This design was run with a modified .lib file in place of the original IHP SG13G2 PDK's. Gate delays, capacitances and power were changed (see the excerpt below), so these are not the results of the original IHP SG13G2. The PDK's .lef, .gds and wire RC files are unchanged.

**config.mk**
```make
export PLATFORM = ihp-sg13g2
export DESIGN_NAME = rom_scan_ctrl
export DESIGN_NICKNAME = d
export VERILOG_FILES = /design/src/rtl/rom_scan_pkg.sv /design/src/rtl/scan_valid_pipe.sv /design/src/rtl/rom_scan_ctrl.sv
export SDC_FILE = /design/constraint.sdc
export NUM_CORES = 1
export LEC_CHECK = 0
export BUFFER_PORTS_ARGS = -buffer_cell sg13g2_buf_2
export CELL_PAD_IN_SITES_DETAIL_PLACEMENT = 1
export CELL_PAD_IN_SITES_GLOBAL_PLACEMENT = 1
export CORE_MARGIN = 30
export CORE_UTILIZATION = 50
export CTS_CLUSTER_SIZE = 7
export DETAILED_ROUTE_END_ITERATION = 6
export LIB_FILES = /design/modified/sg13g2_stdcell_typ_1p20V_25C.lib
export PLACE_DENSITY = 0.94
export SYNTH_ARGS = -nofsm -noshare
export SYNTH_HDL_FRONTEND = slang
export SYNTH_SLANG_ARGS = --single-unit
```
**constraint.sdc**
```tcl
create_clock -name clk -period 8.8 [get_ports clk]
set_clock_uncertainty 0.15 [all_clocks]
set_input_delay 0.88 -clock clk [delete_from_list [all_inputs] [get_ports clk]]
set_output_delay 0.88 -clock clk [all_outputs]
set_load 0.05 [all_outputs]
```
**src/rtl/rom_scan_pkg.sv**
```systemverilog
// Shared types and default sizes for the ROM scan controller.
// Holds the scan FSM state type, the default widths and the largest
// supported extra ROM read latency.
package rom_scan_pkg;

    localparam int ADDR_W      = 8;
    localparam int DATA_W      = 32;
    localparam int ACC_W       = 32;
    localparam int ROM_LAT_MAX = 3;

    typedef enum logic [1:0] {
        ST_IDLE  = 2'd0,
        ST_FETCH = 2'd1,
        ST_DRAIN = 2'd2,
        ST_DONE  = 2'd3
    } scan_state_t;

endpackage

```
**src/rtl/scan_valid_pipe.sv**
```systemverilog
// Valid-tag shift register that tracks ROM reads through the ROM latency.
// A 1 pushed in emerges on tag_out DEPTH edges later; in_flight is high
// while any stage still holds a tag.
module scan_valid_pipe #(
    parameter int DEPTH = 1
) (
    input  logic clk,
    input  logic rst,
    input  logic tag_in,
    output logic tag_out,
    output logic in_flight
);

    logic [DEPTH-1:0] stage_reg;
    logic [DEPTH-1:0] stage_next;

    // Stage 0 takes the new tag, every later stage takes its predecessor.
    assign stage_next[0] = tag_in;
    generate
        for (genvar gi = 1; gi < DEPTH; gi++) begin : g_shift
            assign stage_next[gi] = stage_reg[gi-1];
        end
    endgenerate

    // Advance the tags one stage per clock; reset drops everything in flight.
    always_ff @(posedge clk or posedge rst) begin
        if (rst) begin
            stage_reg <= '0;
        end else begin
            stage_reg <= stage_next;
        end
    end

    assign tag_out   = stage_reg[DEPTH-1];
    assign in_flight = |stage_reg;

endmodule

```
**src/rtl/rom_scan_ctrl.sv**
```systemverilog
// ROM scan sequencer: on start, reads ROM addresses 0..count-1 at one word
// per cycle, sums the returned words into score and pulses done once the
// last add has landed.
// Optional build macro ROM_SCAN_SAT_EN: score saturates to all-ones on a
// carry out instead of wrapping (overflow is flagged either way).
module rom_scan_ctrl
    import rom_scan_pkg::*;
#(
    parameter int ADDR_W  = rom_scan_pkg::ADDR_W,
    parameter int DATA_W  = rom_scan_pkg::DATA_W,
    parameter int ACC_W   = rom_scan_pkg::ACC_W,
    parameter int ROM_LAT = 0
) (
    input  logic              clk,
    input  logic              rst,
    input  logic              start,
    input  logic [ADDR_W:0]   count,
    output logic [ADDR_W-1:0] rom_addr,
    input  logic [DATA_W-1:0] rom_data,
    output logic              busy,
    output logic              done,
    output logic [ACC_W-1:0]  score,
    output logic              overflow
);

    // Latency outside the supported range is pinned to the maximum.
    localparam int LAT = (ROM_LAT > ROM_LAT_MAX) ? ROM_LAT_MAX : ROM_LAT;

    scan_state_t       state_reg;
    logic [ADDR_W-1:0] fetch_idx_reg;
    logic [ADDR_W-1:0] last_idx_reg;
    logic [ADDR_W-1:0] last_idx_next;
    logic              start_accept;
    logic              fetch_push;
    logic              tag_out;
    logic              pipe_busy;
    logic [DATA_W-1:0] data_reg;
    logic              data_valid_reg;
    logic [ACC_W:0]    sum_wide;

    assign start_accept = (state_reg == ST_IDLE) && start;
    assign fetch_push   = (state_reg == ST_FETCH);

    // Any count of 2^ADDR_W or more scans the full ROM, so the last address
    // is all-ones; otherwise it is count-1 (unused when count is 0).
    assign last_idx_next = count[ADDR_W] ? '1 : (count[ADDR_W-1:0] - 1'b1);

    scan_valid_pipe #(
        .DEPTH (LAT + 1)
    ) u_valid_pipe (
        .clk       (clk),
        .rst       (rst),
        .tag_in    (fetch_push),
        .tag_out   (tag_out),
        .in_flight (pipe_busy)
    );

    // Scan FSM with registered address, busy and done outputs.
    // An empty run goes through DRAIN: the pipe is already empty, so it
    // reaches DONE one edge later with nothing ever read.
    always_ff @(posedge clk or posedge rst) begin
        if (rst) begin
            state_reg     <= ST_IDLE;
            fetch_idx_reg <= '0;
            last_idx_reg  <= '0;
            rom_addr      <= '0;
            busy          <= 1'b0;
            done          <= 1'b0;
        end else begin
            case (state_reg)
                ST_IDLE: begin
                    done <= 1'b0;
                    if (start) begin
                        busy          <= 1'b1;
                        fetch_idx_reg <= '0;
                        last_idx_reg  <= last_idx_next;
                        rom_addr      <= '0;
                        state_reg     <= (count == '0) ? ST_DRAIN : ST_FETCH;
                    end
                end
                ST_FETCH: begin
                    // Address k goes out on this edge while its tag enters the pipe.
                    rom_addr      <= fetch_idx_reg;
                    fetch_idx_reg <= fetch_idx_reg + 1'b1;
                    if (fetch_idx_reg == last_idx_reg) begin
                        state_reg <= ST_DRAIN;
                    end
                end
                ST_DRAIN: begin
                    // Once the pipe is empty the capture stage holds the last
                    // word, so the final add lands on the same edge as done.
                    if (!pipe_busy) begin
                        state_reg <= ST_DONE;
                        done      <= 1'b1;
                    end
                end
                ST_DONE: begin
                    done      <= 1'b0;
                    busy      <= 1'b0;
                    state_reg <= ST_IDLE;
                end
                default: begin
                    state_reg <= ST_IDLE;
                end
            endcase
        end
    end

    assign sum_wide = {1'b0, score} + {{(ACC_W + 1 - DATA_W){1'b0}}, data_reg};

    // Capture stage and accumulator; the score is cleared by an accepted start.
    always_ff @(posedge clk or posedge rst) begin
        if (rst) begin
            data_reg       <= '0;
            data_valid_reg <= 1'b0;
            score          <= '0;
            overflow       <= 1'b0;
        end else if (start_accept) begin
            data_valid_reg <= 1'b0;
            score          <= '0;
            overflow       <= 1'b0;
        end else begin
            data_valid_reg <= tag_out;
            if (tag_out) begin
                data_reg <= rom_data;
            end
            if (data_valid_reg) begin
                overflow <= overflow | sum_wide[ACC_W];
`ifdef ROM_SCAN_SAT_EN
                score <= sum_wide[ACC_W] ? '1 : sum_wide[ACC_W-1:0];
`else
                score <= sum_wide[ACC_W-1:0];
`endif
            end
        end
    end

endmodule

```
**ihp-sg13g2_excerpts/config.mk**
```make
# Excerpt of ihp-sg13g2/config.mk
# The design's config.mk overrides what is set with ?=.
export DONT_USE_CELLS += \
sg13g2_lgcp_1 \
sg13g2_sighold \
sg13g2_slgcp_1 \
sg13g2_dfrbp_2
export IO_PLACER_V ?= Metal2
export IO_PLACER_H ?= Metal3
export CORE_MARGIN ?= 17.5
export PLACE_DENSITY ?= 0.65
export MIN_ROUTING_LAYER    ?= Metal2
export MAX_ROUTING_LAYER    ?= Metal5
```
**ihp-sg13g2_excerpts/tech.lef**
```lef
# Excerpt of ihp-sg13g2/lef/sg13g2_tech.lef
LAYER Metal2
  TYPE ROUTING ;
  DIRECTION VERTICAL ;
  PITCH 0.48 ;
  WIDTH 0.20 ;
END Metal2
LAYER Metal3
  TYPE ROUTING ;
  DIRECTION HORIZONTAL ;
  PITCH 0.42 ;
  WIDTH 0.20 ;
END Metal3
LAYER Metal4
  TYPE ROUTING ;
  DIRECTION VERTICAL ;
  PITCH 0.48 ;
  WIDTH 0.20 ;
END Metal4
LAYER Metal5
  TYPE ROUTING ;
  DIRECTION HORIZONTAL ;
  PITCH 0.42 ;
  WIDTH 0.20 ;
END Metal5
# Excerpt of ihp-sg13g2/lef/sg13g2_stdcell.lef
SITE CoreSite
  CLASS CORE ;
  SIZE 0.48 BY 3.78 ;
END CoreSite
```
**ihp-sg13g2_excerpts/setRC.tcl**
```tcl
# Excerpt of ihp-sg13g2/setRC.tcl
# kohm/um and pF/um, for estimates until the routed wires are extracted.
set_layer_rc -layer Metal2 -resistance 2.53519E-03 -capacitance 1.69121E-04
set_layer_rc -layer Metal3 -resistance 1.54329E-03 -capacitance 1.82832E-04
set_layer_rc -layer Metal4 -resistance 6.31424E-04 -capacitance 1.66454E-04
set_layer_rc -layer Metal5 -resistance 6.84051E-04 -capacitance 8.57431E-05
set_wire_rc -signal -resistance 2.07259E-03 -capacitance 1.73072E-04
set_wire_rc -clock -resistance 2.48603E-03 -capacitance 1.44812E-04
```
**ihp-sg13g2_excerpts/modified/cells.lib**
```liberty
/* modified .lib (not the original values) */
/* An excerpt, not the whole library; the values are the modified ones that the flow read. Cells:
   for some kinds of gate, the type with the most instances after synthesis of run 1. Some cells of
   the worst setup path after synthesis of run 1 are included. Delay tables are given for some arcs
   of that path, cut to the rows and columns near its slews and loads. Where several tables fit an
   arc's edges, the slowest sets its delay; tables that set no delay on this path are left out. The
   other tables are samples, cut to their first index points. Everything else is left out. */
/* /design/modified/sg13g2_stdcell_typ_1p20V_25C.lib (modified) */
library (sg13g2_stdcell_typ_1p20V_25C) {
  delay_model : table_lookup;
  capacitive_load_unit (1,pf);
  leakage_power_unit : "1pW";
  time_unit : "1ns";
  voltage_unit : "1V";
  nom_voltage : 1.2;
  power_lut_template (POWER_7x7ds1) {
    variable_1 : input_transition_time;
    variable_2 : total_output_net_capacitance;
  }
  lu_table_template (TIMING_DELAY_7x7ds1) {
    variable_1 : input_net_transition;
    variable_2 : total_output_net_capacitance;
  }
  power_lut_template (passive_POWER_7x1ds1) {
    variable_1 : input_transition_time;
  }
  cell (sg13g2_a22oi_1) {
    area : 10.8486;
    cell_leakage_power : 181.913;
    pin (Y) {
      direction : "output";
      function : "!((A1*A2)+(B1*B2))";
      timing () {
        related_pin : "A2";
        timing_sense : negative_unate;
        timing_type : combinational;
        when : "(A1 * B1)";
        cell_fall (TIMING_DELAY_7x7ds1) {
          index_1 ("0.3294, 0.6408");
          index_2 ("0.001, 0.0234");
          values ( \
            "0.227369, 0.473217", \
            "0.299893, 0.624261" \
          );
        }
      }
    }
    pin (A1) {
      direction : "input";
      capacitance : 0.00285532;
    }
    pin (A2) {
      direction : "input";
      capacitance : 0.00284803;
    }
    pin (B1) {
      direction : "input";
      capacitance : 0.00279484;
    }
    pin (B2) {
      direction : "input";
      capacitance : 0.00277416;
    }
  }
  cell (sg13g2_and2_1) {
    area : 9.072;
    cell_leakage_power : 261.459;
    pin (X) {
      direction : "output";
      function : "(A*B)";
      timing () {
        related_pin : "A";
        timing_sense : positive_unate;
        timing_type : combinational;
        cell_rise (TIMING_DELAY_7x7ds1) {
          index_1 ("0.0186, 0.0966, 0.174");
          index_2 ("0.001, 0.0234");
          values ( \
            "0.0716013, 0.145889", \
            "0.106366, 0.181705", \
            "0.12918, 0.205411" \
          );
        }
      }
    }
    pin (A) {
      direction : "input";
      capacitance : 0.00226288;
    }
    pin (B) {
      direction : "input";
      capacitance : 0.00225715;
    }
  }
  cell (sg13g2_buf_1) {
    area : 7.2576;
    cell_leakage_power : 148.928;
    pin (X) {
      direction : "output";
      function : "A";
    }
    pin (A) {
      direction : "input";
      capacitance : 0.00226339;
    }
  }
  cell (sg13g2_buf_4) {
    area : 14.5152;
    pin (X) {
      direction : "output";
      function : "A";
      timing () {
        related_pin : "A";
        timing_sense : positive_unate;
        timing_type : combinational;
        cell_fall (TIMING_DELAY_7x7ds1) {
          index_1 ("0.0966, 0.174");
          index_2 ("0.001, 0.0936, 0.156");
          values ( \
            "0.120813, 0.199717, 0.242756", \
            "0.150675, 0.232103, 0.275104" \
          );
        }
      }
    }
    pin (A) {
      direction : "input";
      capacitance : 0.00370215;
    }
  }
  cell (sg13g2_dfrbpq_1) {
    area : 48.9888;
    cell_leakage_power : 581.988;
    pin (Q) {
      direction : "output";
      function : "IQ";
      timing () {
        related_pin : "CLK";
        timing_sense : non_unate;
        timing_type : rising_edge;
        cell_rise (TIMING_DELAY_7x7ds1) {
          index_1 ("0.0186, 0.0966");
          index_2 ("0.039, 0.0648");
          values ( \
            "0.362875, 0.461337", \
            "0.415294, 0.513265" \
          );
        }
      }
    }
    pin (CLK) {
      direction : "input";
      capacitance : 0.00243732;
      internal_power () {
        rise_power (passive_POWER_7x1ds1) {
          index_1 ("0.0186, 0.0966, 0.174");
          values ( \
            "0.00994212, 0.00959445, 0.00961821" \
          );
        }
      }
    }
    pin (D) {
      direction : "input";
      capacitance : 0.00124927;
    }
    pin (RESET_B) {
      direction : "input";
      capacitance : 0.00447626;
    }
    ff (IQ,IQN) {
      clear : "RESET_B'";
      clocked_on : "CLK";
      next_state : "D";
    }
  }
  cell (sg13g2_inv_1) {
    area : 5.4432;
    cell_leakage_power : 113.406;
    pin (Y) {
      direction : "output";
      function : "!(A)";
      timing () {
        related_pin : "A";
        timing_sense : negative_unate;
        timing_type : combinational;
        cell_rise (TIMING_DELAY_7x7ds1) {
          index_1 ("0.0186, 0.0966");
          index_2 ("0.001, 0.0234, 0.039");
          values ( \
            "0.0329035, 0.135835, 0.205019", \
            "0.0637334, 0.203806, 0.275747" \
          );
        }
      }
    }
    pin (A) {
      direction : "input";
      capacitance : 0.00243733;
    }
  }
  cell (sg13g2_mux2_1) {
    area : 18.144;
    cell_leakage_power : 394.142;
    pin (X) {
      direction : "output";
      function : "(!S*A0)+(S*A1)";
      timing () {
        related_pin : "A0";
        timing_sense : positive_unate;
        timing_type : combinational;
        cell_rise (TIMING_DELAY_7x7ds1) {
          index_1 ("0.0186, 0.0966");
          index_2 ("0.001, 0.0234, 0.039");
          values ( \
            "0.107312, 0.203237, 0.263532", \
            "0.155551, 0.251927, 0.312353" \
          );
        }
      }
      internal_power () {
        related_pin : "S";
        rise_power (POWER_7x7ds1) {
          index_1 ("0.0186, 0.0966, 0.174");
          index_2 ("0.001, 0.0234, 0.039");
          values ( \
            "0.00726142, 0.0075659, 0.0075879", \
            "0.00718834, 0.00747738, 0.0075241", \
            "0.00716338, 0.00739578, 0.00744506" \
          );
        }
      }
    }
    pin (A0) {
      direction : "input";
      capacitance : 0.00289177;
    }
    pin (A1) {
      direction : "input";
      capacitance : 0.00299999;
    }
    pin (S) {
      direction : "input";
      capacitance : 0.00525232;
    }
  }
  cell (sg13g2_nand2_1) {
    area : 7.2576;
    cell_leakage_power : 148.679;
    pin (Y) {
      direction : "output";
      function : "!(A*B)";
    }
    pin (A) {
      direction : "input";
      capacitance : 0.00225103;
    }
    pin (B) {
      direction : "input";
      capacitance : 0.00232293;
    }
  }
  cell (sg13g2_nand4_1) {
    area : 10.8864;
    pin (Y) {
      direction : "output";
      function : "!(A*B*C*D)";
      timing () {
        related_pin : "C";
        timing_sense : negative_unate;
        timing_type : combinational;
        cell_fall (TIMING_DELAY_7x7ds1) {
          index_1 ("0.174, 0.3294");
          index_2 ("0.001, 0.0234, 0.039");
          values ( \
            "0.143633, 0.366409, 0.511042", \
            "0.174607, 0.421189, 0.570441" \
          );
        }
      }
    }
    pin (A) {
      direction : "input";
      capacitance : 0.0022394;
    }
    pin (B) {
      direction : "input";
      capacitance : 0.00234807;
    }
    pin (C) {
      direction : "input";
      capacitance : 0.00236267;
    }
    pin (D) {
      direction : "input";
      capacitance : 0.00233949;
    }
  }
  cell (sg13g2_nor2_1) {
    area : 7.2576;
    cell_leakage_power : 87.8989;
    pin (Y) {
      direction : "output";
      function : "!(A+B)";
      timing () {
        related_pin : "A";
        timing_sense : negative_unate;
        timing_type : combinational;
        cell_rise (TIMING_DELAY_7x7ds1) {
          index_1 ("0.0186, 0.0966");
          index_2 ("0.001, 0.0234, 0.039");
          values ( \
            "0.0536933, 0.221334, 0.336251", \
            "0.0839816, 0.261171, 0.376475" \
          );
        }
      }
    }
    pin (A) {
      direction : "input";
      capacitance : 0.00334475;
    }
    pin (B) {
      direction : "input";
      capacitance : 0.00321097;
    }
  }
  cell (sg13g2_o21ai_1) {
    area : 9.072;
    cell_leakage_power : 167.165;
    pin (Y) {
      direction : "output";
      function : "!((A1+A2)*B1)";
      timing () {
        related_pin : "A2";
        timing_sense : negative_unate;
        timing_type : combinational;
        cell_rise (TIMING_DELAY_7x7ds1) {
          index_1 ("0.0966, 0.174, 0.3294");
          index_2 ("0.001, 0.0234");
          values ( \
            "0.130967, 0.375468", \
            "0.161728, 0.427325", \
            "0.206106, 0.523723" \
          );
        }
      }
    }
    pin (A1) {
      direction : "input";
      capacitance : 0.00387728;
    }
    pin (A2) {
      direction : "input";
      capacitance : 0.00384169;
    }
    pin (B1) {
      direction : "input";
      capacitance : 0.00369107;
    }
  }
  cell (sg13g2_or2_1) {
    area : 9.072;
    cell_leakage_power : 183.832;
    pin (X) {
      direction : "output";
      function : "(A+B)";
    }
    pin (A) {
      direction : "input";
      capacitance : 0.00249344;
    }
    pin (B) {
      direction : "input";
      capacitance : 0.00232009;
    }
  }
  cell (sg13g2_or3_1) {
    area : 12.7008;
    pin (X) {
      direction : "output";
      function : "(A+B+C)";
      timing () {
        related_pin : "B";
        timing_sense : positive_unate;
        timing_type : combinational;
        cell_rise (TIMING_DELAY_7x7ds1) {
          index_1 ("0.174, 0.3294, 0.6408, 1.263");
          index_2 ("0.001, 0.0234, 0.039");
          values ( \
            "0.208768, 0.321984, 0.393756", \
            "0.270364, 0.387432, 0.459573", \
            "0.355103, 0.484961, 0.555834", \
            "0.465853, 0.619882, 0.693937" \
          );
        }
      }
    }
    pin (A) {
      direction : "input";
      capacitance : 0.00262017;
    }
    pin (B) {
      direction : "input";
      capacitance : 0.00255291;
    }
    pin (C) {
      direction : "input";
      capacitance : 0.00242711;
    }
  }
  cell (sg13g2_xnor2_1) {
    area : 14.5152;
    cell_leakage_power : 229.825;
    pin (Y) {
      direction : "output";
      function : "!(A^B)";
      timing () {
        related_pin : "A";
        timing_sense : non_unate;
        timing_type : combinational;
        cell_rise (TIMING_DELAY_7x7ds1) {
          index_1 ("0.0186, 0.0966");
          index_2 ("0.001, 0.0234, 0.039");
          values ( \
            "0.0728908, 0.249796, 0.370305", \
            "0.109797, 0.292901, 0.413898" \
          );
        }
      }
      internal_power () {
        related_pin : "B";
        rise_power (POWER_7x7ds1) {
          index_1 ("0.0186, 0.0966, 0.174");
          index_2 ("0.001, 0.0234, 0.039");
          values ( \
            "0.00596599, 0.0059412, 0.00580585", \
            "0.0057131, 0.00583134, 0.00580261", \
            "0.00571729, 0.0058418, 0.00580055" \
          );
        }
      }
    }
    pin (A) {
      direction : "input";
      capacitance : 0.00640884;
    }
    pin (B) {
      direction : "input";
      capacitance : 0.00580067;
    }
  }
}
```
# results with the modified .lib
**Word-level counts from Yosys, hierarchy flattened**

Index checks and enable logic that the tools add are counted.
Widths: inputs -> output; s select.

- Memories: 0
- Output and inout bits: 43
- Latch bits: 0
- Register bits after elaboration: 95
- Bits in writable memories: 0
- Word-level logic and storage cells: 55
- ROM bits: 0
- Input port bits: 44

- Add/sub/neg operators: 3
- Divide/modulo/power cells: 0
- Order comparisons: 0
- Shift-type cells: 0
- Mux-type cells: 18
- Bitwise operators: 2
- Reductions and logical operators: 14
- Equal/unequal tests: 7
- Multiply operators: 0

Operator list:

| operator | number |
|---|---|
| $mux 32 | 2 |
| $add 32x32->33 | 1 |
| $pmux 8 s2 | 2 |
| $mux 8 | 2 |
| $reduce_and 2->1 | 5 |
| $logic_not 9->1 | 1 |
| $add 8x1->8 const B | 1 |
| $eq 8x8->1 | 1 |
| $mux 2 | 4 |
| $pmux 2 s4 | 1 |
| $reduce_bool 2->1 | 4 |
| $sub 8x1->8 const B | 1 |
| $ne 2x2->1 const B | 3 |
| $mux 1 | 5 |
| $eq 2x2->1 const B | 2 |
| $pmux 1 s2 | 2 |
| $reduce_and 3->1 | 1 |
| $eq 2x1->1 const B | 1 |
| $logic_not 2->1 | 1 |
| $reduce_or 2->1 | 1 |
| $logic_and 1x1->1 | 1 |
| $not 1->1 | 1 |
| $or 1x1->1 | 1 |

**Logic depth before layout (Yosys ltp)**

Gate-level depths: netlist of run 1.

- Depth in word-level cells: 4
- Mapped depth: 17
- Gate-level depth less buffers: 14

**Hierarchy**

Synthesis of run 1 repeated with hierarchy kept, for this count alone.

- Cell total of the unflattened synthesis: 650
- Area total of the unflattened synthesis: 10,246.7 sq um

Modules (own cells, without submodules):

| module | cells an instance | area an instance (sq um) | sequential area each (sq um) | times used |
|---|---|---|---|---|
| rom_scan_ctrl | 647 | 10,179.6 | 4,604.9 | 1 |
| scan_valid_pipe | 3 | 67.1 | 49.0 | 1 |

**Least setup slack after synthesis of run 1**

No wires, ideal clock.

- Path type: register to register
- Start point: register score[1]
- End point: register overflow
- Library setup time: 0.173 ns
- Period minus slack after synthesis: 4.070 ns
- Path slack: 4.730 ns
- Path buffers: 2
- Cell stages (with the launch flop): 17
- Arrival: 3.747 ns
- Required time: 8.477 ns
- Path through: dfrbpq_1 > a22oi_1 > o21ai_1 > nand4_1 > a221oi_1 > or3_1 > nand4_1 > nand4_1 > buf_4 > a221oi_1 > o21ai_1 > nand4_1 > buf_4 > a221oi_1 > o21ai_1 > a221oi_1 > a21o_1

- Cells in the longest elaborated chain, start to end: 4

Ends and longest elaborated chain:

| item | RTL line | text |
|---|---|---|
| from (decl) | rom_scan_ctrl.sv:22 | `output logic [ACC_W-1:0] score,` |
| from (signal assigned) | rom_scan_ctrl.sv:132 | `score <= sum_wide[ACC_W-1:0];` |
| $add 32x32->33 | rom_scan_ctrl.sv:109 | `assign sum_wide = {1'b0, score} + {{(ACC_W + 1 - DATA_W){1'b0}}, data_reg};` |
| $or 1x1->1 | rom_scan_ctrl.sv:128 | `overflow <= overflow \| sum_wide[ACC_W];` |
| $mux 1 | rom_scan_ctrl.sv:127 | `if (data_valid_reg) begin` |
| $mux 1 | rom_scan_ctrl.sv:118 | `end else if (start_accept) begin` |
| to (signal assigned) | rom_scan_ctrl.sv:128 |  |
| to (decl) | rom_scan_ctrl.sv:23 | `output logic overflow` |

No other way between the ends. The select of a mux whose other input is x is not followed.
A chain may end at the register's enable or synchronous reset.

**Worst setup path after layout of run 1**

- Start point: register score[8]
- End point: register overflow

Same word-level chain as after synthesis.

**Cells and area after synthesis of run 1, for the excerpt's cell types**

Cells by type:

| cell | number | area (sq um) |
|---|---|---|
| dfrbpq_1 | 95 | 4,653.9 |
| nor2_1 | 86 | 624.2 |
| xnor2_1 | 49 | 711.2 |
| nand2_1 | 49 | 355.6 |
| inv_1 | 48 | 261.3 |
| o21ai_1 | 43 | 390.1 |
| mux2_1 | 40 | 725.8 |
| buf_1 | 37 | 268.5 |
| a22oi_1 | 27 | 292.9 |
| and2_1 | 8 | 72.6 |
| or2_1 | 8 | 72.6 |
| nand4_1 | 7 | 76.2 |
| buf_4 | 4 | 58.1 |
| or3_1 | 2 | 25.4 |
| other types (18) | 152 | 1,745.5 |
| total | 655 | 10,333.8 |

**Cell delays on the worst setup path before layout of run 1**

No wires, ideal clock.

- Path type: register to register
- Clock arrival at the launching flip-flop: 0.0000 ns

Arc by arc:

| cell | pins | transitions | slew at the input (ns) | load (pF) | arc delay (ns) | arrival at the output (ns) |
|---|---|---|---|---|---|---|
| dfrbpq_1 | CLK to Q | rise to rise | 0.0000 | 0.0628 | 0.4414 | 0.4414 |
| a22oi_1 | A2 to Y | rise to fall | 0.3577 | 0.0104 | 0.3399 | 0.7813 |
| o21ai_1 | A2 to Y | fall to rise | 0.2280 | 0.0100 | 0.2912 | 1.0725 |
| nand4_1 | C to Y | rise to fall | 0.2404 | 0.0054 | 0.2023 | 1.2748 |
| a221oi_1 | B1 to Y | fall to rise | 0.1754 | 0.0099 | 0.3998 | 1.6745 |
| or3_1 | B to X | rise to rise | 0.3533 | 0.0071 | 0.3091 | 1.9837 |
| nand4_1 | B to Y | rise to fall | 0.0817 | 0.0044 | 0.1406 | 2.1243 |
| nand4_1 | A to Y | fall to rise | 0.1593 | 0.0039 | 0.0882 | 2.2125 |
| buf_4 | A to X | rise to rise | 0.0693 | 0.0127 | 0.1302 | 2.3426 |
| a221oi_1 | B1 to Y | rise to fall | 0.0390 | 0.0067 | 0.1397 | 2.4824 |
| o21ai_1 | A2 to Y | fall to rise | 0.1548 | 0.0024 | 0.1706 | 2.6530 |
| nand4_1 | B to Y | rise to fall | 0.1226 | 0.0036 | 0.1459 | 2.7989 |
| buf_4 | A to X | fall to fall | 0.1033 | 0.0142 | 0.1346 | 2.9335 |
| a221oi_1 | C1 to Y | fall to rise | 0.0349 | 0.0073 | 0.2017 | 3.1352 |
| o21ai_1 | A1 to Y | rise to fall | 0.2874 | 0.0027 | 0.1728 | 3.3080 |
| a221oi_1 | B1 to Y | fall to rise | 0.1019 | 0.0025 | 0.2424 | 3.5504 |
| a21o_1 | B1 to X | rise to rise | 0.1840 | 0.0012 | 0.1962 | 3.7466 |

- Arrival: 3.7466 ns
- Required time: 8.4768 ns
- Path slack: 4.7301 ns

# results with the modified .lib
==> results.cfg, run 1 <==
[worst_setup_path]
worstPathArrival_ns = 4.62
worstSetupEndpointType = register
reg2regPathDepth = 14
critPathKind = reg2reg
r2r-start = score[8]$_DFFE_PP0P_
rrSetupSlack_ns = 4.22
startpoint_type = register
cp_max_fo = 7
critPathRequiredTime_ns = 8.84
r2r_end = overflow$_DFFE_PP0P_

[run]
cap_violations = 0

[yosys]
ys_ff_latch = 95
synth_area_um2 = 10330
yosysUniqueCellTypes = 32
syn_avg_cell_area_um2 = 15.78
syn_inst = 655
ys_seq_area_frac = 0.4504
synth_flop_cell = dfrbpq_1
synth_warnings = 1
syn_nets = 699

[sta]
fmax_ghz = 0.2184
finalSetupViolations = 0
drv_fanout = 1
rsz0062_at_grt = false
period_minus_slack_ns = 4.580
slew_viol_final = 0
slew_headroom = 0.7957
hold_viol = 0
tns_ns = 0
finalCritPeriodShare = 0.5204
worstMarginPinSlew_ns = 0.5122

[floorplan]
die_area_um2 = 41520
start_util = 0.5149
die-width_um = 203.8
die_h_um = 203.8
ioPinCount = 87
taps = 0
core_um2 = 20070
fp-row-count = 37

[cells_and_area]
n_antenna_cell = 0
nNetsFinal = 790
final_layout_size_suffix_gt1_frac = 0.1490
fillerInstances = 1357
area_growth_pct = 12.78

[hold_path]
whs_endpoint = done$_DFFE_PP0P_
hp-start = done$_DFFE_PP0P_
hold_class = reg2reg
worstHoldPathCells = 2

[grt]
grt_util_metal3 = 0.1035
grt_overflow = 0
grt_pass1_vias = 4973
grt_pass1_wl_um = 36290
antenna_found_initial = 0
busiest_layer = Metal2
grt_max_degree = 17
metal4_usage = 0.0002098
metal2_usage = 0.2138
track_usage = 0.07632

[placed_design]
hpwl_um = 18190
place.gp.congestion = 0.5122
port_buffers = 86

[route]
dr.pass1.iters = 4
vias = 4837
drt-total-wl_um = 23620
drtIter0Drc = 368
wl_per_cell_um = 31.70
drc_errors = 0
vias_per_cell = 6.493
ant_nets = 0

[run_status]
violations = fanout limit
outcome = finished, violations left

[pwr]
vdd_drop_max_v = 0.001701
powerDensity_nw_per_um2 = 182.7
p_total_mw = 2.130
p_leak_nw = 687.1

[clocking]
cts_hold_buf = 0
cts_tree = built
ctsResizeCount = 0
cts_buffers = 17
clock_latency_ns = 0.37
clkSlewWorstSetupHoldPaths_ns = 0.04
cts_sinks = 95
htreeDepth = 4
cts_setup_buffers = 0
cts_root_buf = buf_8
clk_path_buf_depth = 2
cell usage in the layout (no fill, tap or decap), drive strengths merged, types with 27 or more instances in the layout:
cell type	n
inv	51
nor2	86
nand2	50
buf	139
o21ai	43
a22oi	27
mux2	41
xor2	29
dfrbpq	95
xnor2	49
worst max-delay path, stage by stage, from the launching register on:
cell and delay (ns):
dfrbpq_1 0.37, a22oi_1 0.23, o21ai_1 0.28, a221oi_1 0.30, a221oi_1 0.58, or3_1 0.39
nand4_1 0.18, nand4_1 0.16, a221oi_1 0.22, o21ai_1 0.22, nand4_1 0.30, a221oi_1 0.36
o21ai_1 0.20, a221oi_1 0.27, a21o_1 0.21
synth_stat cells (7+ instances only):
master,n,area [µm²]
nand4_1,7,76.20
nand2b_1,11,99.79
or2_1,8,72.58
buf_1,37,268.5
xnor2_1,49,711.2
a22oi_1,27,292.9
and2_1,8,72.58
a21oi_1,24,217.7
dfrbpq_1,95,4654
inv_1,48,261.3
xor2_1,29,420.9
nor3_1,20,181.4
a21o_1,8,101.6
nand2_1,49,355.6
a221oi_1,8,116.1
nor2_1,86,624.2
nand3_1,12,108.9
o21ai_1,43,390.1
and3_1,7,88.91
nor2b_1,10,90.72
mux2_1,40,725.8
per-layer routing:
| layer | wire length, µm | up-vias |
|---|---|---|
| Metal5 | 6 | - |
| Metal4 | 521 | 2 |
| Metal3 | 8949 | 102 |
| Metal2 | 14140 | 2305 |
| Metal1 | - | 2428 |
cell type report:
type	count	area, µm²	area share
inverter	51	283.0	0.02428
sequential	95	4654	0.3993
timing repair buffer	121	1034	0.08873
multi-input combinational	460	4926	0.4226
clock buffer	18	758.4	0.06507
cells by family (layout without fill, tap and decap cells):
family / after synthesis / in the layout / synth area share
simple gates: 231 / 231 / 0.1866
compound gates: 110 / 110 / 0.1082
xor+xnor: 78 / 78 / 0.1096
flops: 95 / 95 / 0.4504
buf+inv: 100 / 190 / 0.07304
mux: 41 / 41 / 0.07216
worst max path at each step:
stage | start | endpoint | slack (ns) | cells past startpoint
after CTS | score[8]$_DFFE_PP0P_ | overflow$_DFFE_PP0P_ | 4.21 | 14
after detailed placement | score[8]$_DFFE_PP0P_ | overflow$_DFFE_PP0P_ | 4.26 | 14
after global routing | data_reg[1]$_DFFE_PP0P_ | overflow$_DFFE_PP0P_ | 3.77 | 14
after floorplan | score[1]$_DFFE_PP0P_ | overflow$_DFFE_PP0P_ | 4.73 | 16
after global placement | score[8]$_DFFE_PP0P_ | overflow$_DFFE_PP0P_ | 4.44 | 14
final | score[8]$_DFFE_PP0P_ | overflow$_DFFE_PP0P_ | 4.22 | 14
metrics by stage:
step / hold WS [ns] / cell area [µm²] / worst slack, ns / cells / util
2_1_floorplan: 0.2329 / 10330 / 4.730 / 655 / -
3_3_place_gp: 0.2605 / 10900 / 4.444 / 727 / 0.5429
3_5_place_dp: 0.2887 / 10900 / 4.257 / 727 / 0.5429
4_1_cts: 0.3034 / 11660 / 4.208 / 745 / 0.5807
5_1_grt: 0.3374 / 11660 / 3.765 / 745 / 0.5807
6_report: 0.2974 / 11660 / 4.220 / 745 / 0.5807
power breakdown:
part / internal, mW / switching [mW]
combinational: 0.281 / 0.548
sequential: 0.759 / 0.161
clock: 0.254 / 0.127
(Power assumes the default switching activity.)
==> run 2, diff against run 1 <==
--- a/config.mk
+++ b/config.mk
@@ -5,15 +5,16 @@
 export SDC_FILE = /design/constraint.sdc
 export NUM_CORES = 1
 export LEC_CHECK = 0
+export ABC_AREA = 1
 export BUFFER_PORTS_ARGS = -buffer_cell sg13g2_buf_2
 export CELL_PAD_IN_SITES_DETAIL_PLACEMENT = 1
 export CELL_PAD_IN_SITES_GLOBAL_PLACEMENT = 1
 export CORE_MARGIN = 30
-export CORE_UTILIZATION = 50
+export CORE_UTILIZATION = 45
 export CTS_CLUSTER_SIZE = 7
 export DETAILED_ROUTE_END_ITERATION = 6
 export LIB_FILES = /design/modified/sg13g2_stdcell_typ_1p20V_25C.lib
-export PLACE_DENSITY = 0.94
+export PLACE_DENSITY = 0.88
 export SYNTH_ARGS = -nofsm -noshare
 export SYNTH_HDL_FRONTEND = slang
 export SYNTH_SLANG_ARGS = --single-unit
==> constraint.sdc (replaced) <==
create_clock -name clk -period 4.3 [get_ports clk]
set_clock_uncertainty 0.15 [all_clocks]
set_input_delay 0.43 -clock clk [delete_from_list [all_inputs] [get_ports clk]]
set_output_delay 0.43 -clock clk [all_outputs]
set_load 0.05 [all_outputs]
# results with the modified .lib
==> results.cfg, run 2 <==
[route]
dr.pass1.iters = 4
drc_errors = 0
drtIter0Drc = 236
ant_nets = 0
metal4WireLength_um = 217
vias_per_cell = 5.793
drt-total-wl_um = 21290
wl_metal3_um = 8390
wl_metal2_um = 12680
vias = 4594
wl_per_cell_um = 26.85

[grt]
grt_overflow = 0
grt_pass1_vias = 4934
antenna_found_initial = 0
grt_pass1_wl_um = 33420
track_usage = 0.06770
grt_max_degree = 17

[clocking]
cts_hold_buf = 0
cts_buffers = 17
cts_setup_buffers = 0
cts_tree = built
cts_sinks = 95
cts_root_buf = buf_8
ctsResizeCount = 0
clk_path_buf_depth = 2
clock_latency_ns = 0.37
htreeDepth = 4
clkSlewWorstSetupHoldPaths_ns = 0.04

[sta]
tns_ns = 0
fmax_ghz = 0.3028
finalSetupViolations = 0
rsz0062_at_grt = false
slew_headroom = 0.8443
period_minus_slack_ns = 3.302
hold_viol = 0
slew_viol_final = 0
drv_fanout = 1
worstMarginPinSlew_ns = 0.3905
finalCritPeriodShare = 0.7680

[placed_design]
port_buffers = 86
dp_cells = 775
place.gp.congestion = 0.5040
hpwl_um = 17170

[yosys]
syn_avg_cell_area_um2 = 14.42
synth_top_area_share = 0.4811
syn_nets = 715
syn_inst = 671
synth_warnings = 1
synthTopCellsByCount = nand2_1 (114), inv_1 (99), dfrbpq_1 (95)
yosysMostFrequentCell = nand2_1
synth_flop_cell = dfrbpq_1
ys_seq_area_frac = 0.4811
yosysUniqueCellTypes = 27
ys_ff_latch = 95
synth_area_um2 = 9674
synthTopCellsByArea = dfrbpq_1 (48%), nand2_1 (8.6%), nor2_1 (5.7%)
synth_area_leader_cell = dfrbpq_1

[pwr]
vdd_drop_max_v = 0.005040
powerDensity_nw_per_um2 = 367.9
p_total_mw = 4.166
p_leak_nw = 797.6

[run]
cap_violations = 0

[cells_and_area]
final_layout_size_suffix_gt1_frac = 0.2055
utilization = 0.5403
area_growth_pct = 17.07
n_antenna_cell = 0
final_cell_mix = nand2_1 (114), inv_1 (99), dfrbpq_1 (95)
final_common_cell = nand2_1
nNetsFinal = 838
finalNonFillerCells = 793

[floorplan]
fp-row-count = 38
die_h_um = 206.6
die-width_um = 206.6
ioPinCount = 87
taps = 0
die_area_um2 = 42690
start_util = 0.4616
core_um2 = 20960

[worst_setup_path]
worstPathArrival_ns = 3.35
slowest_stage = dfrbpq_1
startpoint_type = register
reg2regPathDepth = 37
worstSetupEndpointType = register
cp_max_fo = 4
max_stage_delay_ns = 0.29
critPathRequiredTime_ns = 4.35
rrSetupSlack_ns = 1.0
critPathKind = reg2reg
crit_top_cell = nand2_2

[run_status]
outcome = finished, violations left
violations = fanout limit

[hold_path]
hold_class = in2reg
worstHoldPathCells = 3
## run 2: cell count changes after synthesis, sizes merged, moves of 22 or more
cell,previous run,this run
buf,49,11
inv,51,107
nand2,50,164
a22oi,27,4
xor2,29,5
nand3,12,34
xnor2,49,3
## run 2: report_power, final
part           internal, mW  total [mW]  switching, mW
clock network         0.520       0.770          0.250
registers              1.56        1.75          0.190
logic                 0.482        1.65           1.17
## run 2: cells by family (layout without fill, tap and decap cells)
| group | Yosys count | count (layout) | synth area share |
|---|---|---|---|
| compound gates | 110 | 110 | 0.1131 |
| xor+xnor | 8 | 8 | 0.01200 |
| buf+inv | 118 | 240 | 0.07408 |
| flops | 95 | 95 | 0.4811 |
| mux | 27 | 27 | 0.05064 |
| simple gates | 313 | 313 | 0.2691 |
## run 2: path summary, 6_finish.rpt
path                                         start                          end
min in group asynchronous                      rst  last_idx_reg[0]$_DFFE_PP0P_
max in group asynchronous                      rst        score[27]$_DFFE_PP0P_
max reg2reg                   score[1]$_DFFE_PP0P_         overflow$_DFFE_PP0P_
min                                   rom_data[11]     data_reg[11]$_DFFE_PP0P_
min reg2reg                rom_addr[0]$_DFFE_PP0P_      rom_addr[0]$_DFFE_PP0P_
max                           score[1]$_DFFE_PP0P_         overflow$_DFFE_PP0P_
## run 2: per-layer routing
metal | GRT usage | vias to the layer above | share of wire
Metal3 | 0.09713 | 53 | 0.39
Metal5 | 0 | - | 0
Metal4 | 0 | 0 | 0.010
Metal2 | 0.1830 | 2087 | 0.60
Metal1 | - | 2454 | -
## run 2: worst max-delay path, delay by kind of cell, from the launching register on
| kind | cells | cell delay, ns |
|---|---|---|
| flops | 1 | 0.29 |
| buf+inv | 1 | 0.07 |
| simple gates | 36 | 2.64 |
## run 2: per-stage QoR
step	setup WS [ns]	hold slack (ns)	area (µm²)
6_report	0.9978	0.1492	11330
5_1_grt	0.6381	0.1301	11330
4_1_cts	1.038	0.1301	11330
3_5_place_dp	1.081	0.2488	10570
3_3_place_gp	1.298	0.2450	10570
2_1_floorplan	0.9984	0.2381	9674
## run 2: layout make-up
class	count	area (µm²)
clock buffer	18	758.4
inverter	107	618.7
fill	1467	9634
sequential	95	4654
timing repair buffer	115	990.7
multi-input combinational	458	4304
==> run 3, diff against run 2 <==
--- a/config.mk
+++ b/config.mk
@@ -10,11 +10,11 @@
 export CELL_PAD_IN_SITES_DETAIL_PLACEMENT = 1
 export CELL_PAD_IN_SITES_GLOBAL_PLACEMENT = 1
 export CORE_MARGIN = 30
-export CORE_UTILIZATION = 45
+export CORE_UTILIZATION = 40
 export CTS_CLUSTER_SIZE = 7
 export DETAILED_ROUTE_END_ITERATION = 6
 export LIB_FILES = /design/modified/sg13g2_stdcell_typ_1p20V_25C.lib
-export PLACE_DENSITY = 0.88
+export PLACE_DENSITY = 0.83
 export SYNTH_ARGS = -nofsm -noshare
 export SYNTH_HDL_FRONTEND = slang
 export SYNTH_SLANG_ARGS = --single-unit
==> constraint.sdc (replaced) <==
create_clock -name clk -period 2.9 [get_ports clk]
set_clock_uncertainty 0.15 [all_clocks]
set_input_delay 0.29 -clock clk [delete_from_list [all_inputs] [get_ports clk]]
set_output_delay 0.29 -clock clk [all_outputs]
set_load 0.05 [all_outputs]
# results with the modified .lib
==> results.cfg, run 3 (synthesis results as in run 2) <==
[run_status]
outcome = finished, violations left
violations = fanout limit, setup timing

[hold_path]
whs_endpoint = data_reg[18]$_DFFE_PP0P_
hold_class = in2reg
hp-start = rom_data[18]
worstHoldPathCells = 2

[placed_design]
dp_cells = 790
port_buffers = 86
placed_area_um2 = 10680
hpwl_um = 17520
place.gp.congestion = 0.5320

[worst_setup_path]
slowest_stage = dfrbpq_2
crit_top_cell = nand2_2
cp_max_fo = 3
critPathRequiredTime_ns = 2.96
crit_path_start = data_reg[1]$_DFFE_PP0P_
critical_path.top_delay_family = simple AND/OR/NAND/NOR gates
crit_buf_inv = 2
worstSetupEndpointType = register
path_depth = 38
critPathKind = reg2reg
max_stage_delay_ns = 0.27
worstPathArrival_ns = 3.32
rrSetupSlack_ns = -0.36
r2r_end = overflow$_DFFE_PP0P_
startpoint_type = register
reg2regPathDepth = 38
r2r-start = data_reg[1]$_DFFE_PP0P_

[pwr]
pwr-share-seq = 0.390
p_int_mw = 4.060
pwr-share-clk = 0.183
p_leak_nw = 967.1
p_sw_mw = 2.599
vdd_drop_max_v = 0.008292
p_total_mw = 6.660
p_sw_frac = 0.3902
powerDensity_nw_per_um2 = 545.5
comb_power_share = 0.427

[clocking]
htreeDepth = 4
cts_buffers = 17
cts_sinks = 95
cts_root_buf = buf_8
cts_tree = built
clk_path_buf_depth = 2
clock_latency_ns = 0.37
clkSlewWorstSetupHoldPaths_ns = 0.04

[floorplan]
core_um2 = 24030
start_util = 0.4026
die_area_um2 = 46450
ioPinCount = 87
die_h_um = 215.5
fp-row-count = 41
die-width_um = 215.5
taps = 0

[sta]
period_minus_slack_ns = 3.261
slew_headroom = 0.8461
worst_slack_ns = -0.3610
rsz0062_at_grt = true
finalCritPeriodShare = 1.124
finalSetupViolations = 12
fmax_ghz = 0.3067
drv_fanout = 1
worstMarginPinSlew_ns = 0.3860
hold_viol = 0
slew_viol_final = 0

[route]
wl_metal2_um = 13790
wl_metal3_um = 9305
vias = 5144
drc_errors = 0
vias_per_cell = 5.780
ant_nets = 0
drtIter0Drc = 293
metal4WireLength_um = 777
dr.pass1.iters = 6
drt-total-wl_um = 23950
wl_per_cell_um = 26.91

[grt]
antenna_found_initial = 0
track_usage = 0.07093
grt_pass1_vias = 5461
grt_max_degree = 17
grt_pass1_wl_um = 37380
grt_overflow = 0

[cells_and_area]
finalNonFillerCells = 890
design_area_um2 = 12210
nNetsFinal = 921
area_growth_pct = 26.20
final_layout_size_suffix_gt1_frac = 0.2124
n_antenna_cell = 0
final_common_cell = nand2_1
final_cell_mix = nand2_1 (108), buf_1 (106), inv_1 (98)

[run]
cap_violations = 0
==> run 3: changes by cell type in the layout (fill, tap and decap cells not counted), sizes merged <==
cell	before	now
dlygate4sd3	0	9
buf	133	221
==> run 3: worst max path at each step <==
stage                                        to
after global routing       overflow$_DFFE_PP0P_
after floorplan           score[31]$_DFFE_PP0P_
after CTS                  overflow$_DFFE_PP0P_
after detailed placement   overflow$_DFFE_PP0P_
final                      overflow$_DFFE_PP0P_
after global placement     overflow$_DFFE_PP0P_
==> run 3: routing by layer <==
metal	part of all wire	global-route usage
Metal4	0.032	0.001151
Metal3	0.39	0.09959
Metal2	0.58	0.1936
Metal5	0.0032	0
==> run 3: cell type report <==
class                           instances  area (µm²)
Timing Repair Buffer                  198        1724
Clock buffer                           32       860.0
Sequential cell                        95        4661
Inverter                              107       620.5
Multi-Input combinational cell        458        4344
Fill cell                            1740       11820
==> run 3: metrics by stage <==
step                        util  setup WS, ns  hold WS (ns)  TNS [ns]
after floorplan                -       0.02377        0.2381         0
after global placement    0.4446       0.01442        0.2442         0
after detailed placement  0.4446       -0.1769        0.2548   -0.5466
after CTS                 0.5071       -0.1516     0.0009344   -0.6124
after global routing      0.5081       -0.6869      0.007594    -6.676
final                     0.5081       -0.3610       0.03039    -2.176
==> run 3: what timing repair did <==
| action | in CTS | in global routing |
|---|---|---|
| pin swaps | 8 | 10 |
| hold buffers | 9 | 0 |
| hold endpoints to repair | 9 | 0 |
| setup buffers | 67 | 16 |
| resized for setup | 5 | 19 |
| setup endpoints to repair | 8 | 17 |
==> run 3: power by group through the flow <==
stage | logic [mW] | registers [mW] | clock network [mW]
2_1_floorplan | 1.40 | 2.90 | 0
3_3_place_gp | 2.37 | 2.59 | 0
3_5_place_dp | 2.49 | 2.62 | 0
4_1_cts | 2.71 | 2.60 | 1.24
5_1_grt | 3.20 | 2.65 | 1.29
6_report | 2.85 | 2.60 | 1.22
